<file path="config.mk">
export PLATFORM = ihp-sg13g2
export DESIGN_NAME = div_clkgen
export DESIGN_NICKNAME = d
export VERILOG_FILES = /design/src/rtl/div_pkg.sv /design/src/rtl/div_halfcnt.sv /design/src/rtl/div_clkgen.sv
export SDC_FILE = /design/constraint.sdc
export NUM_CORES = 1
export LEC_CHECK = 0
export BUFFER_PORTS_ARGS = -buffer_cell sg13g2_buf_2
export CORE_MARGIN = 18
export CORE_UTILIZATION = 30
export DETAILED_ROUTE_END_ITERATION = 7
export SYNTH_ARGS = -nofsm -noshare
export SYNTH_HDL_FRONTEND = slang
export SYNTH_SLANG_ARGS = --single-unit
</file>
<file path="constraint.sdc">
create_clock -name clk -period 2.3 [get_ports clk]
set_clock_uncertainty 0.1 [all_clocks]
set_input_delay 0.115 -clock clk [delete_from_list [all_inputs] [get_ports clk]]
set_output_delay 0.115 -clock clk [all_outputs]
set_load 0.02 [all_outputs]
</file>
<file path="src/rtl/div_pkg.sv">
// Shared divide-count definitions: default width, run state and stop code.
// Used by the divide-ratio decoder and by every divide-count consumer.
package div_pkg;

    localparam int DIV_WIDTH = 32;

    localparam int unsigned DIV_STOP = 0;

    typedef enum logic {
        IDLE = 1'b0,
        RUN  = 1'b1
    } state_t;

endpackage

</file>
<file path="src/rtl/div_halfcnt.sv">
// Loadable half-period counter: counts 0..div_act-1 while run is high.
// Ports: clk, rst_n, run, clr, div_act in; bnd (last cycle of a half) out.
module div_halfcnt #(
    parameter int WIDTH = 32
) (
    input  logic             clk,
    input  logic             rst_n,
    input  logic             run,
    input  logic             clr,
    input  logic [WIDTH-1:0] div_act,
    output logic             bnd
);

    logic [WIDTH-1:0] cnt;

    // div_act is never 0 while run is high, so div_act-1 cannot wrap.
    assign bnd = run && (cnt == div_act - WIDTH'(1));

    always_ff @(posedge clk or negedge rst_n) begin
        if (!rst_n) begin
            cnt <= '0;
        end else if (clr || !run || bnd) begin
            cnt <= '0;
        end else begin
            cnt <= cnt + WIDTH'(1);
        end
    end

endmodule

</file>
<file path="src/rtl/div_clkgen.sv">
// 50%-duty divided clock and tick generator; count changes only at edges.
// Ports: clk, rst_n, En, Div in; Clk_out, Tick, Upd, Div_act out (registered).
module div_clkgen
    import div_pkg::*;
#(
    parameter int WIDTH = DIV_WIDTH
) (
    input  logic             clk,
    input  logic             rst_n,
    input  logic             En,
    input  logic [WIDTH-1:0] Div,
    output logic             Clk_out,
    output logic             Tick,
    output logic             Upd,
    output logic [WIDTH-1:0] Div_act
);

    state_t           state_q;
    state_t           state_d;
    logic             clk_d;
    logic             tick_d;
    logic             upd_d;
    logic [WIDTH-1:0] act_d;
    logic             go;
    logic             run;
    logic             start;
    logic             bnd;

    assign go    = En && (Div != WIDTH'(DIV_STOP));
    assign run   = (state_q == RUN);
    assign start = (state_q == IDLE) && go;

    div_halfcnt #(
        .WIDTH(WIDTH)
    ) u_halfcnt (
        .clk    (clk),
        .rst_n  (rst_n),
        .run    (run),
        .clr    (start),
        .div_act(Div_act),
        .bnd    (bnd)
    );

    always_comb begin
        state_d = state_q;
        clk_d   = Clk_out;
        tick_d  = 1'b0;
        upd_d   = 1'b0;
        act_d   = Div_act;
        unique case (state_q)
            IDLE: begin
                clk_d = 1'b0;
                if (go) begin
                    act_d   = Div;
                    upd_d   = 1'b1;
                    state_d = RUN;
                end
            end
            RUN: begin
                if (bnd) begin
                    if (!go) begin
                        // A low half that ends on stop simply stays low.
                        clk_d   = 1'b0;
                        state_d = IDLE;
                    end else begin
                        clk_d  = ~Clk_out;
                        tick_d = ~Clk_out;
                        if (Div != Div_act) begin
                            act_d = Div;
                            upd_d = 1'b1;
                        end
                    end
                end
            end
        endcase
    end

    always_ff @(posedge clk or negedge rst_n) begin
        if (!rst_n) begin
            state_q <= IDLE;
            Clk_out <= 1'b0;
            Tick    <= 1'b0;
            Upd     <= 1'b0;
            Div_act <= '0;
        end else begin
            state_q <= state_d;
            Clk_out <= clk_d;
            Tick    <= tick_d;
            Upd     <= upd_d;
            Div_act <= act_d;
        end
    end

endmodule

</file>
**Word-level counts from Yosys, hierarchy flattened**

Index checks and enable logic that the tools add are counted.

- $add $sub $neg: 2
- Eq/ne operators: 6
- Muxes and demuxes: 18
- Bitwise operators: 2
- Reduce and logical (&&, ||, !) cells: 8

Operators with widths:

| kind | count |
|---|---|
| two-way mux 32 bit | 5 |
| one-hot mux 32 bit (2 select lines) | 1 |
| adder 32 x 1 -> 32 bit, second input constant | 1 |
| == test 32 bit | 1 |
| != test 32 bit | 1 |
| nonzero test 32 bit | 1 |
| subtractor 32 x 1 -> 32 bit, second input constant | 1 |
| two-way mux 1 bit | 9 |
| != test 2 x 1 -> 1 bit, second input constant | 3 |
| one-hot mux 1 bit (2 select lines) | 3 |
| AND reduction 4 bit | 1 |
| logical AND 1 bit | 3 |
| logical OR 1 bit | 2 |
| != test 2 bit, second input constant | 1 |
| NOT 1 bit | 2 |
| logical NOT 1 bit | 1 |

- Register bits: 68
- Input port bits: 35
- Output and inout bits: 35
- Word-level logic and storage cells: 42

**Logic depth before layout (Yosys ltp)**

Gate-level depths: netlist of the first run.

- Depth in word-level cells: 6
- Depth in mapped cells: 14
- Gate-level depth less buffers: 9

**Hierarchy**

From an unflattened synthesis of the first run, not the netlist that was laid out.

- Cell total of the unflattened synthesis: 535
- Area, all modules: 8879.6 um^2

Modules (own cells, without submodules):

| module | times used | cells an instance | area an instance (um^2) | seq. area each (um^2) |
|---|---|---|---|---|
| div_halfcnt | 1 | 398 | 5581.0 | 1567.6 |
| div_clkgen | 1 | 137 | 3298.6 | 1763.6 |

**Worst setup path before layout of the first run**

Ideal clock, no wire load.

- Path kind: register to register
- Start: register Div_act[1]
- End: register Div_act[21]
- Library setup time: 0.120 ns
- Arrival time: 2.008 ns
- Data required time: 2.080 ns
- Setup slack: 0.072 ns
- Stages on the path, launching flop included: 15
- Buffers on the path: 5
- Period minus slack after synthesis: 2.228 ns
- Cell sequence: dfrbpq_1 buf_8 nor3_2 nand4_1 buf_4 nor4_1 mux2_1 a21oi_1 nand4_1 a21oi_2 buf_8 nand3b_1 buf_4 buf_16 mux2_1

- Cells in the longest elaborated chain, start to end: 5
- Elaborated cells on any way between the ends: 7
- Classes of those cells: add/sub: 1; eq/ne: 4; reduce/logical: 2

RTL lines:

| element | line | text |
|---|---|---|
| start: declaration | div_clkgen.sv:15 | `output logic [WIDTH-1:0] Div_act` |
| start signal: assignment | div_clkgen.sv:90 | `Div_act <= act_d;` |
| subtractor 32 x 1 -> 32 bit | div_halfcnt.sv:17 | `assign bnd = run && (cnt == div_act - WIDTH'(1));` |
| == test 32 bit | div_halfcnt.sv:17 |  |
| logical AND 1 bit | div_halfcnt.sv:17 |  |
| != test 2 x 1 -> 1 bit (no source line) | -- |  |
| AND reduction 4 bit (no source line) * | -- |  |

Every way passes the cells marked *; elsewhere a longest branch is shown, timed or not.
A chain may end at the register's enable or synchronous reset.

**Final worst setup path of the first run**

- Start: register Div_act[0]
- End: register Div_act[2]

Same word-level chain as after synthesis.

==> results.ini, run 1 <==
[run_status]
status = complete, but fails checks
violations = fanout limit

[finish]
final_util = 0.387
layout-drive-gt1-share = 0.166
num_antenna_cells = 0
nFillCells = 1692
final_area_um2 = 10500
nets = 681
area_growth_pct = 25.6

[synthesis]
synth_area_per_cell_um2 = 16.9
synthFlopType = dfrbpq_1
syn_area_um2 = 8330
ys_seq_elements = 68
ys_warn_count = 1
synth_cell_types = 33
synthesis.nets = 528
yosysSeqAreaShare = 0.400
synthesis.instances = 493

[timing]
setup_ws_ns = 0.125
drv_fanout = 1
fmax_mhz = 460
worst_pin_slew_ns = 0.285
max_slew_margin = 0.886
finalCritPeriodShare = 0.946
drv_slew = 0
rsz0062_at_grt = no
timing.final.crit_period_ns = 2.18
finalHoldViolCount = 0
setup_viol = 0

[power_and_ir_drop]
combPwrFrac = 0.035
irDropWorstVdd_v = 0.00568
p_leak_nw = 1100
p_per_area_nw_per_um2 = 307
seqPwrFrac = 0.496
p_int_mw = 2.71
p_sw_frac = 0.156
power_mw = 3.21
power_frac_clock = 0.469
p_sw_mw = 0.500

[setup_path]
critPathKind = reg -> reg
cp_max_fo = 8
cp.arrival_ns = 2.25
cp-start-kind = register
endpoint_kind = register
cp_data_required_time_ns = 2.38

[floorplanning]
dieHeight_um = 203
die-area_um2 = 41100
boundaryPins = 70
core_area_um2 = 27000
initial_utilization = 0.309
n_tap_cell = 0
row_count = 43
die_w_um = 203

[routing]
wire_per_inst_um = 30.0
ant_nets = 0
dr.first_iter.drc_count = 304
remaining_drc_errors = 0
wl_um = 19700
num_vias = 4092
vias_per_cell = 6.24
drtPass1Iterations = 4

[grt]
grt.overflow.total = 0
grt_pass1_wl_um = 29900
grt_start_max_net_pins = 17
antenna_found_initial = 0
grt_pass1_vias = 4194
grtUsageTotal = 0.0648

[clock_tree]
clock-sinks = 68
numCtsBuffers = 17
clk_latency_ns = 0.30
clockBufferDepth = 2
cts_max_level = 4
path_clk_slew_ns = 0.03
root_buffer = buf_8
cts_tree = done

[place]
globalplace.congestion = 0.529
portBuffers = 69
preCtsSetupSlack_ns = -0.00665
placed_cell_area_um2 = 8980
dp_hpwl_um = 15700

[flow_run]
maxCapViolations = 0

[min_path]
hold_class = reg -> reg

==> layout by cell type, fill, tap and decap left out, types with 7 or more instances in the layout <==
cell type | synthesis | layout
a21oi_1 | 7 | 7
and2_1 | 13 | 13
and3_1 | 7 | 7
buf_1 | 13 | 56
buf_16 | 3 | 16
buf_2 | 9 | 72
dfrbpq_1 | 68 | 67
dlygate4sd3_1 | 0 | 34
inv_1 | 18 | 30
mux2_1 | 40 | 40
nand2_1 | 19 | 18
nand3_1 | 15 | 15
nand3b_1 | 11 | 11
nand4_1 | 15 | 15
nor2_1 | 49 | 49
nor3_1 | 20 | 19
nor4_1 | 30 | 26
o21ai_1 | 10 | 10
or4_1 | 10 | 10
xnor2_1 | 41 | 41
xor2_1 | 44 | 44
==> critical path, cell delays in order, from the launching register on <==
cell      delay, ns
dfrbpq_1       0.19
nor3_2         0.12
buf_8          0.11
nand4_1        0.10
buf_2          0.14
nor4_1         0.17
mux2_1         0.21
a21oi_1        0.09
nand4_1        0.19
a21oi_2        0.12
nand3b_1       0.14
buf_4          0.14
buf_8          0.10
mux2_1         0.14
==> cells in the mapped netlist (15+ instances only) <==
cell type	number	area [um2]
nor4_1	30	327
inv_1	18	98.0
nand3_1	15	136
nand4_1	15	163
xnor2_1	41	595
nor2_1	49	356
xor2_1	44	639
dfrbpq_1	68	3330
nor3_1	20	181
nand2_1	19	138
mux2_1	40	726
==> kinds of logic after synthesis <==
family	Yosys count	share of synthesized area
AO/OA/AOI/OAI	33	0.0433
XOR/XNOR	85	0.148
buffers and inverters	53	0.0699
flip-flops	68	0.400
multiplexers	40	0.0871
AND/OR/NAND/NOR	214	0.251
==> timing repair <==
item                                    4_1_cts  5_1_grt
endpoints found under the setup margin        2       65
hold buffers                                 34        0
gates resized for setup                       0        8
pin swaps                                     1        1
hold endpoints to repair                     37        0
setup buffers                                 2        2
cloned                                        0        0
==> power groups by stage <==
stage	sequential, mW	clock, mW	combinational, mW
after floorplan	1.61	0	0.0155
after global placement	1.60	0	0.0754
after detailed placement	1.60	0	0.0764
after CTS	1.59	1.53	0.113
after global routing	1.59	1.58	0.120
final	1.59	1.50	0.112
==> worst paths after layout <==
kind	from	end	slack, ns	cells after the start
setup / recovery	Div_act[0]$_DFFE_PN0P_	Div_act[2]$_DFFE_PN0P_	0.12	13
hold / removal	u_halfcnt.cnt[31]$_DFF_PN0_	u_halfcnt.cnt[31]$_DFF_PN0_	0.24	2
setup reg to reg	Div_act[0]$_DFFE_PN0P_	Div_act[2]$_DFFE_PN0P_	0.12	13
hold reg to reg	u_halfcnt.cnt[31]$_DFF_PN0_	u_halfcnt.cnt[31]$_DFF_PN0_	0.24	2
max in group asynchronous	rst_n	Div_act[1]$_DFFE_PN0P_	1.20	4
min in group asynchronous	rst_n	u_halfcnt.cnt[10]$_DFF_PN0_	0.30	2
==> flip-flops by register name (all words and copies together), names as in the netlist <==
| name | flops |
|---|---|
| Clk_out | 1 |
| Div_act | 32 |
| Tick | 1 |
| Upd | 1 |
| run | 1 |
| u_halfcnt.cnt | 32 |
==> per-stage QoR <==
| step | hold WS, ns | TNS (ns) | instances |
|---|---|---|---|
| detailed placement | 0.224 | -0.0119 | 589 |
| global route | 0.247 | 0 | 656 |
| global placement | 0.225 | 0 | 589 |
| finish | 0.236 | 0 | 656 |
| CTS | 0.234 | 0 | 654 |
| floorplan | 0.112 | 0 | 493 |
==> routing by layer <==
layer   global-route usage  up-vias  wire [um]
Metal1                   -     2098          -
Metal2               0.175     1899      11100
Metal3              0.0916       95       7890
Metal4             0.00291        0        645
Metal5                   0        -          0
==> cell type report <==
class / instances / area (um2) / share of cell area
multi-input cells: 372 / 4470 / 0.427
flip-flops and latches: 68 / 3330 / 0.319
repair buffers: 169 / 1740 / 0.167
clock buffers: 17 / 749 / 0.0716
inverters: 18 / 98.0 / 0.00937
clock inverters: 12 / 65.3 / 0.00624
(Power assumes the default switching activity.)
==> run 2, diff against run 1 <==
- REMOVE_ABC_BUFFERS: default -> 1
==> results.ini, run 2 (synthesis results as in run 1) <==
[grt]
antenna_found_initial = 0  ; unchanged
grt.overflow.total = 0  ; unchanged
grt_pass1_vias = 4238  ; +1.0%
grtUsageTotal = 0.0664  ; +0.00162
grt_start_max_net_pins = 17  ; unchanged
grt_pass1_wl_um = 30700  ; +2.6%

[timing]
worst_pin_slew_ns = 0.322  ; +0.0369 ns
setup_viol = 0  ; unchanged
fmax_mhz = 451  ; -1.9%
drv_fanout = 1  ; unchanged
finalCritPeriodShare = 0.964  ; +0.0180
drv_slew = 0  ; unchanged
timing.final.crit_period_ns = 2.22  ; +0.0415 ns
finalHoldViolCount = 0  ; unchanged
max_slew_margin = 0.872  ; -0.0147

[setup_path]
cp_max_fo = 8  ; unchanged
cp_data_required_time_ns = 2.37  ; about the same
path_delay_family = buffers and inverters
cp_num_buf_inv = 7  ; +3
cp.depth = 16  ; +3
cp.arrival_ns = 2.28  ; +0.03 ns
endpoint_kind = register
cp-start-kind = register
cp_slowest_stage_delay_ns = 0.29  ; +0.08 ns
critPathKind = reg -> reg
crit_top_cell = buf_1
r2r_cells = 16  ; +3
path_cells = nor2_2, nand4_1, buf_4, buf_1, buf_1, buf_1, buf_1, o21ai_1, a21o_1, nor3_2, nand4_1, a21oi_2, nand3b_1, buf_2, buf_8, mux2_1
critPathSlowestCell = dfrbpq_1

[clock_tree]
cts_tree = done
root_buffer = buf_8
clock-sinks = 68  ; unchanged
clockBufferDepth = 2  ; unchanged
cts_max_level = 4  ; unchanged
clk_latency_ns = 0.30  ; about the same
path_clk_slew_ns = 0.03  ; about the same
numCtsBuffers = 17  ; unchanged

[finish]
top_regs = Div_act x32, u_halfcnt.cnt x32
fin_cells = 664  ; +1.2%
area_growth_pct = 26.4
num_antenna_cells = 0  ; unchanged
final_cell_mix = buf_2, dfrbpq_1, buf_1, nor2_1, xor2_1
nFillCells = 1675  ; -1.0%
layout_commonest_cell = buf_2
layout-drive-gt1-share = 0.169  ; +0.00252
nets = 689  ; +1.2%

[power_and_ir_drop]
p_per_area_nw_per_um2 = 304  ; -0.77%
irDropWorstVdd_v = 0.00480  ; -16%
power_mw = 3.20  ; -0.12%
p_leak_nw = 1100  ; -0.24%

[min_path]
hold_class = reg -> reg
holdPathStages = 1  ; -1

[routing]
num_vias = 4161  ; +1.7%
metal4RoutedLength_um = 1270  ; +96%
ant_nets = 0  ; unchanged
wl_um = 20300  ; +3.3%
metal2Wirelength_um = 10500  ; -5.5%
drtPass1Iterations = 4  ; unchanged
wire_per_inst_um = 30.6  ; +2.1%
remaining_drc_errors = 0  ; unchanged
wl_metal3_um = 8540  ; +8.2%
dr.first_iter.drc_count = 248  ; -18%
vias_per_cell = 6.27  ; +0.46%

[run_status]
status = complete, but fails checks
violations = fanout limit

[flow_run]
maxCapViolations = 0  ; unchanged

[floorplanning]
die_w_um = 203  ; unchanged
n_tap_cell = 0  ; unchanged
core_area_um2 = 27000  ; unchanged
row_count = 43  ; unchanged
dieHeight_um = 203  ; unchanged
die-area_um2 = 41100  ; unchanged
boundaryPins = 70  ; unchanged
initial_utilization = 0.309  ; unchanged

[place]
portBuffers = 69  ; unchanged
globalplace.congestion = 0.511  ; -3.3%
post-place-cells = 590  ; +0.17%
dp_hpwl_um = 15700  ; about the same

run 2: worst paths after layout:
check / from / endpoint / slack, ns
worst max-delay path: Div_act[4]$_DFFE_PN0P_ / Div_act[27]$_DFFE_PN0P_ / 0.08
max in group asynchronous: rst_n / Div_act[19]$_DFFE_PN0P_ / 1.06
worst max register to register: Div_act[4]$_DFFE_PN0P_ / Div_act[27]$_DFFE_PN0P_ / 0.08
min in group asynchronous: rst_n / u_halfcnt.cnt[9]$_DFF_PN0_ / 0.29
worst min-delay path: Clk_out$_DFFE_PN0P_ / Tick$_DFF_PN0_ / 0.22
worst min register to register: Clk_out$_DFFE_PN0P_ / Tick$_DFF_PN0_ / 0.22
run 2: area by class of cell:
cell class	count	area, um2	area share
flip-flops and latches	68	3330	0.316
clock buffers	17	749	0.0712
repair buffers	177	1800	0.171
clock inverters	12	65.3	0.00620
inverters	18	98.0	0.00931
multi-input cells	372	4490	0.426
run 2: metal layers:
metal | part of all wire | up-vias | track usage
Metal1 | - | 2113 | -
Metal2 | 0.52 | 1901 | 0.169
Metal3 | 0.42 | 147 | 0.101
Metal4 | 0.062 | 0 | 0.00442
Metal5 | 0 | - | 0
run 2: what timing repair did:
item / CTS / global route
hold buffers: 34 / 0
pin swaps: 1 / 8
hold endpoints to repair: 36 / 0
gates resized for setup: 3 / 8
setup buffers: 1 / 10
endpoints found under the setup margin: 34 / 59
run 2: per-stage QoR:
step           setup TNS (ns)  area, um2  worst slack, ns  hold WS, ns  utilization
5_1_grt                -0.356      10500          -0.0376        0.253        0.390
2_1_floorplan          -47.15       7840            -1.41        0.112            -
4_1_cts                     0      10400           0.0255        0.233        0.385
3_5_place_dp           -0.154       9000          -0.0296        0.223        0.333
3_3_place_gp                0       9000          0.00651        0.222        0.333
6_report                    0      10500           0.0833        0.221        0.390
run 2: power breakdown:
group / internal [mW] / switching [mW]
Sequential: 1.59 / 0
Clock: 1.05 / 0.444
Combinational: 0.0594 / 0.0530
Total: 2.71 / 0.497
run 2: worst reg2reg max path, stage by stage (launching register included):
cell and delay [ns]:
dfrbpq_1 0.29, nor2_2 0.10, nand4_1 0.07, buf_4 0.13
buf_1 0.08, buf_1 0.08, buf_1 0.07, buf_1 0.06
o21ai_1 0.06, a21o_1 0.15, nor3_2 0.09, nand4_1 0.16
a21oi_2 0.12, nand3b_1 0.15, buf_2 0.14, buf_8 0.09
mux2_1 0.15
==> run 3, diff against run 2 <==
- CORE_UTILIZATION: 30 -> 24
==> results.ini, run 3 (synthesis results as in run 1) <==
[finish]
area_growth_pct = 25.3
nets = 683  ; -0.87%
final_util = 0.303  ; -0.0867
top_regs = Div_act x32, u_halfcnt.cnt x32
final_cell_mix = buf_2, dfrbpq_1, buf_1, nor2_1, xor2_1
num_antenna_cells = 0  ; unchanged
layout-drive-gt1-share = 0.169  ; about the same
layout_commonest_cell = buf_2

[floorplanning]
n_tap_cell = 0  ; unchanged
die-area_um2 = 49400  ; +20%
boundaryPins = 70  ; unchanged
dieHeight_um = 222  ; +9.7%
core_area_um2 = 34400  ; +27%
initial_utilization = 0.242  ; -0.0665
die_w_um = 222  ; +9.7%
row_count = 49  ; +14%

[timing]
fin_setup_tns_ns = 0  ; unchanged
setup_viol = 0  ; unchanged
timing.final.crit_period_ns = 2.17  ; -0.0428 ns
max_slew_margin = 0.860  ; -0.0118
setup_ws_ns = 0.126  ; +0.0428 ns
finalCritPeriodShare = 0.945  ; -0.0186
fmax_mhz = 460  ; +2.0%
worst_pin_slew_ns = 0.352  ; +0.0295 ns
finalHoldViolCount = 0  ; unchanged
drv_slew = 0  ; unchanged
drv_fanout = 1  ; unchanged

[clock_tree]
clockBufferDepth = 2  ; unchanged
clock-sinks = 68  ; unchanged
clk_latency_ns = 0.30  ; about the same
cts_max_level = 4  ; unchanged
path_clk_slew_ns = 0.03  ; about the same
root_buffer = buf_8
numCtsBuffers = 17  ; unchanged
cts_tree = done

[routing]
metal2Wirelength_um = 11000  ; +4.3%
wl_metal3_um = 8450  ; -1.1%
remaining_drc_errors = 0  ; unchanged
wire_per_inst_um = 30.5  ; -0.25%
ant_nets = 0  ; unchanged
wl_um = 20100  ; -1.2%
dr.first_iter.drc_count = 275  ; +11%
vias_per_cell = 6.25  ; -0.20%
metal4RoutedLength_um = 670  ; -47%
drtPass1Iterations = 4  ; unchanged
num_vias = 4115  ; -1.1%

[setup_path]
critPathSlowestCell = nand4_1
path_cells = buf_1, xor2_1, nand3_1, a21o_1, and2_1, nor4_1, nand4_1, a21oi_2, nand3b_1, buf_4, buf_4, mux2_1
crit_top_cell = buf_4
cp_max_fo = 7  ; -1
cp.arrival_ns = 2.25  ; -0.03 ns
critPathKind = reg -> reg
cp-start-kind = register
r2r_setup_slack_ns = 0.13  ; +0.04 ns
cp_slowest_stage_delay_ns = 0.22  ; -0.07 ns
cp_data_required_time_ns = 2.37  ; about the same
endpoint_kind = register

[grt]
grtUsageTotal = 0.0551  ; -0.0114
grt_pass1_wl_um = 30000  ; -2.1%
grt_pass1_vias = 4207  ; -0.73%
antenna_found_initial = 0  ; unchanged
grt_start_max_net_pins = 17  ; unchanged
grt.overflow.total = 0  ; unchanged

[place]
portBuffers = 69  ; unchanged
globalplace.congestion = 0.480  ; -6.2%
preCtsSetupSlack_ns = 0.0432  ; +0.0728 ns
dp_hpwl_um = 15900  ; +0.92%

[power_and_ir_drop]
p_per_area_nw_per_um2 = 307  ; +0.87%
irDropWorstVdd_v = 0.00483  ; +0.64%
power_mw = 3.20  ; about the same
p_leak_nw = 1560  ; +42%

[min_path]
hold_class = reg -> reg

[run_status]
violations = fanout limit
status = complete, but fails checks

[flow_run]
maxCapViolations = 0  ; unchanged

[run 3: cell count changes in the layout (fill, tap and decap cells not counted), sizes merged]
cell and change:
buf -6
[run 3: report_power, final]
group	internal, mW	switching [mW]
clock network	1.06	0.442
logic	0.0594	0.0539
registers	1.59	0
[run 3: final cells by class]
class | count | area (um2)
clock buffers | 17 | 749
repair buffers | 171 | 1720
inverters | 18 | 98.0
flip-flops and latches | 68 | 3330
clock inverters | 12 | 65.3
fillers | 2282 | 24000
multi-input cells | 372 | 4470
[run 3: metrics by stage]
step / hold slack (ns) / cells / area, um2
finish: 0.241 / 658 / 10400
global route: 0.260 / 658 / 10400
CTS: 0.244 / 652 / 10300
detailed placement: 0.227 / 589 / 8940
global placement: 0.220 / 589 / 8940
floorplan: 0.112 / 458 / 7840
[run 3: layer usage]
layer,vias up,part of all wire,global-route usage
Metal3,97,0.42,0.0838
Metal2,1918,0.55,0.141
Metal4,0,0.033,0.00143
Metal5,-,0,0
Metal1,2100,-,-
[run 3: worst max-delay path, delay by kind of cell (launching register included)]
family	cells	cell delay, ns
muxes	1	0.14
AOI/OAI and AO/OA	2	0.24
and+or+nand+nor	5	0.76
xor gates and xnor gates	1	0.21
DFF	1	0.20
buffers and inverters	3	0.41
[run 3: timing repair]
action / CTS / global route
setup buffers: 0 / 6
gates resized for setup: 0 / 14
endpoints found under the hold margin: 35 / 0
setup endpoints to repair: 0 / 65
hold buffers: 34 / 0
[run 3: path summary, 6_finish.rpt]
path                                                   from                           to  cells past startpoint
worst max-delay path                 Div_act[8]$_DFFE_PN0P_      Div_act[16]$_DFFE_PN0P_                     12
worst min-delay path            u_halfcnt.cnt[31]$_DFF_PN0_  u_halfcnt.cnt[31]$_DFF_PN0_                      2
worst max register to register       Div_act[8]$_DFFE_PN0P_      Div_act[16]$_DFFE_PN0P_                     12
worst min register to register  u_halfcnt.cnt[31]$_DFF_PN0_  u_halfcnt.cnt[31]$_DFF_PN0_                      2
max in group asynchronous                             rst_n                Upd$_DFF_PN0_                      5
min in group asynchronous                             rst_n  u_halfcnt.cnt[28]$_DFF_PN0_                      2
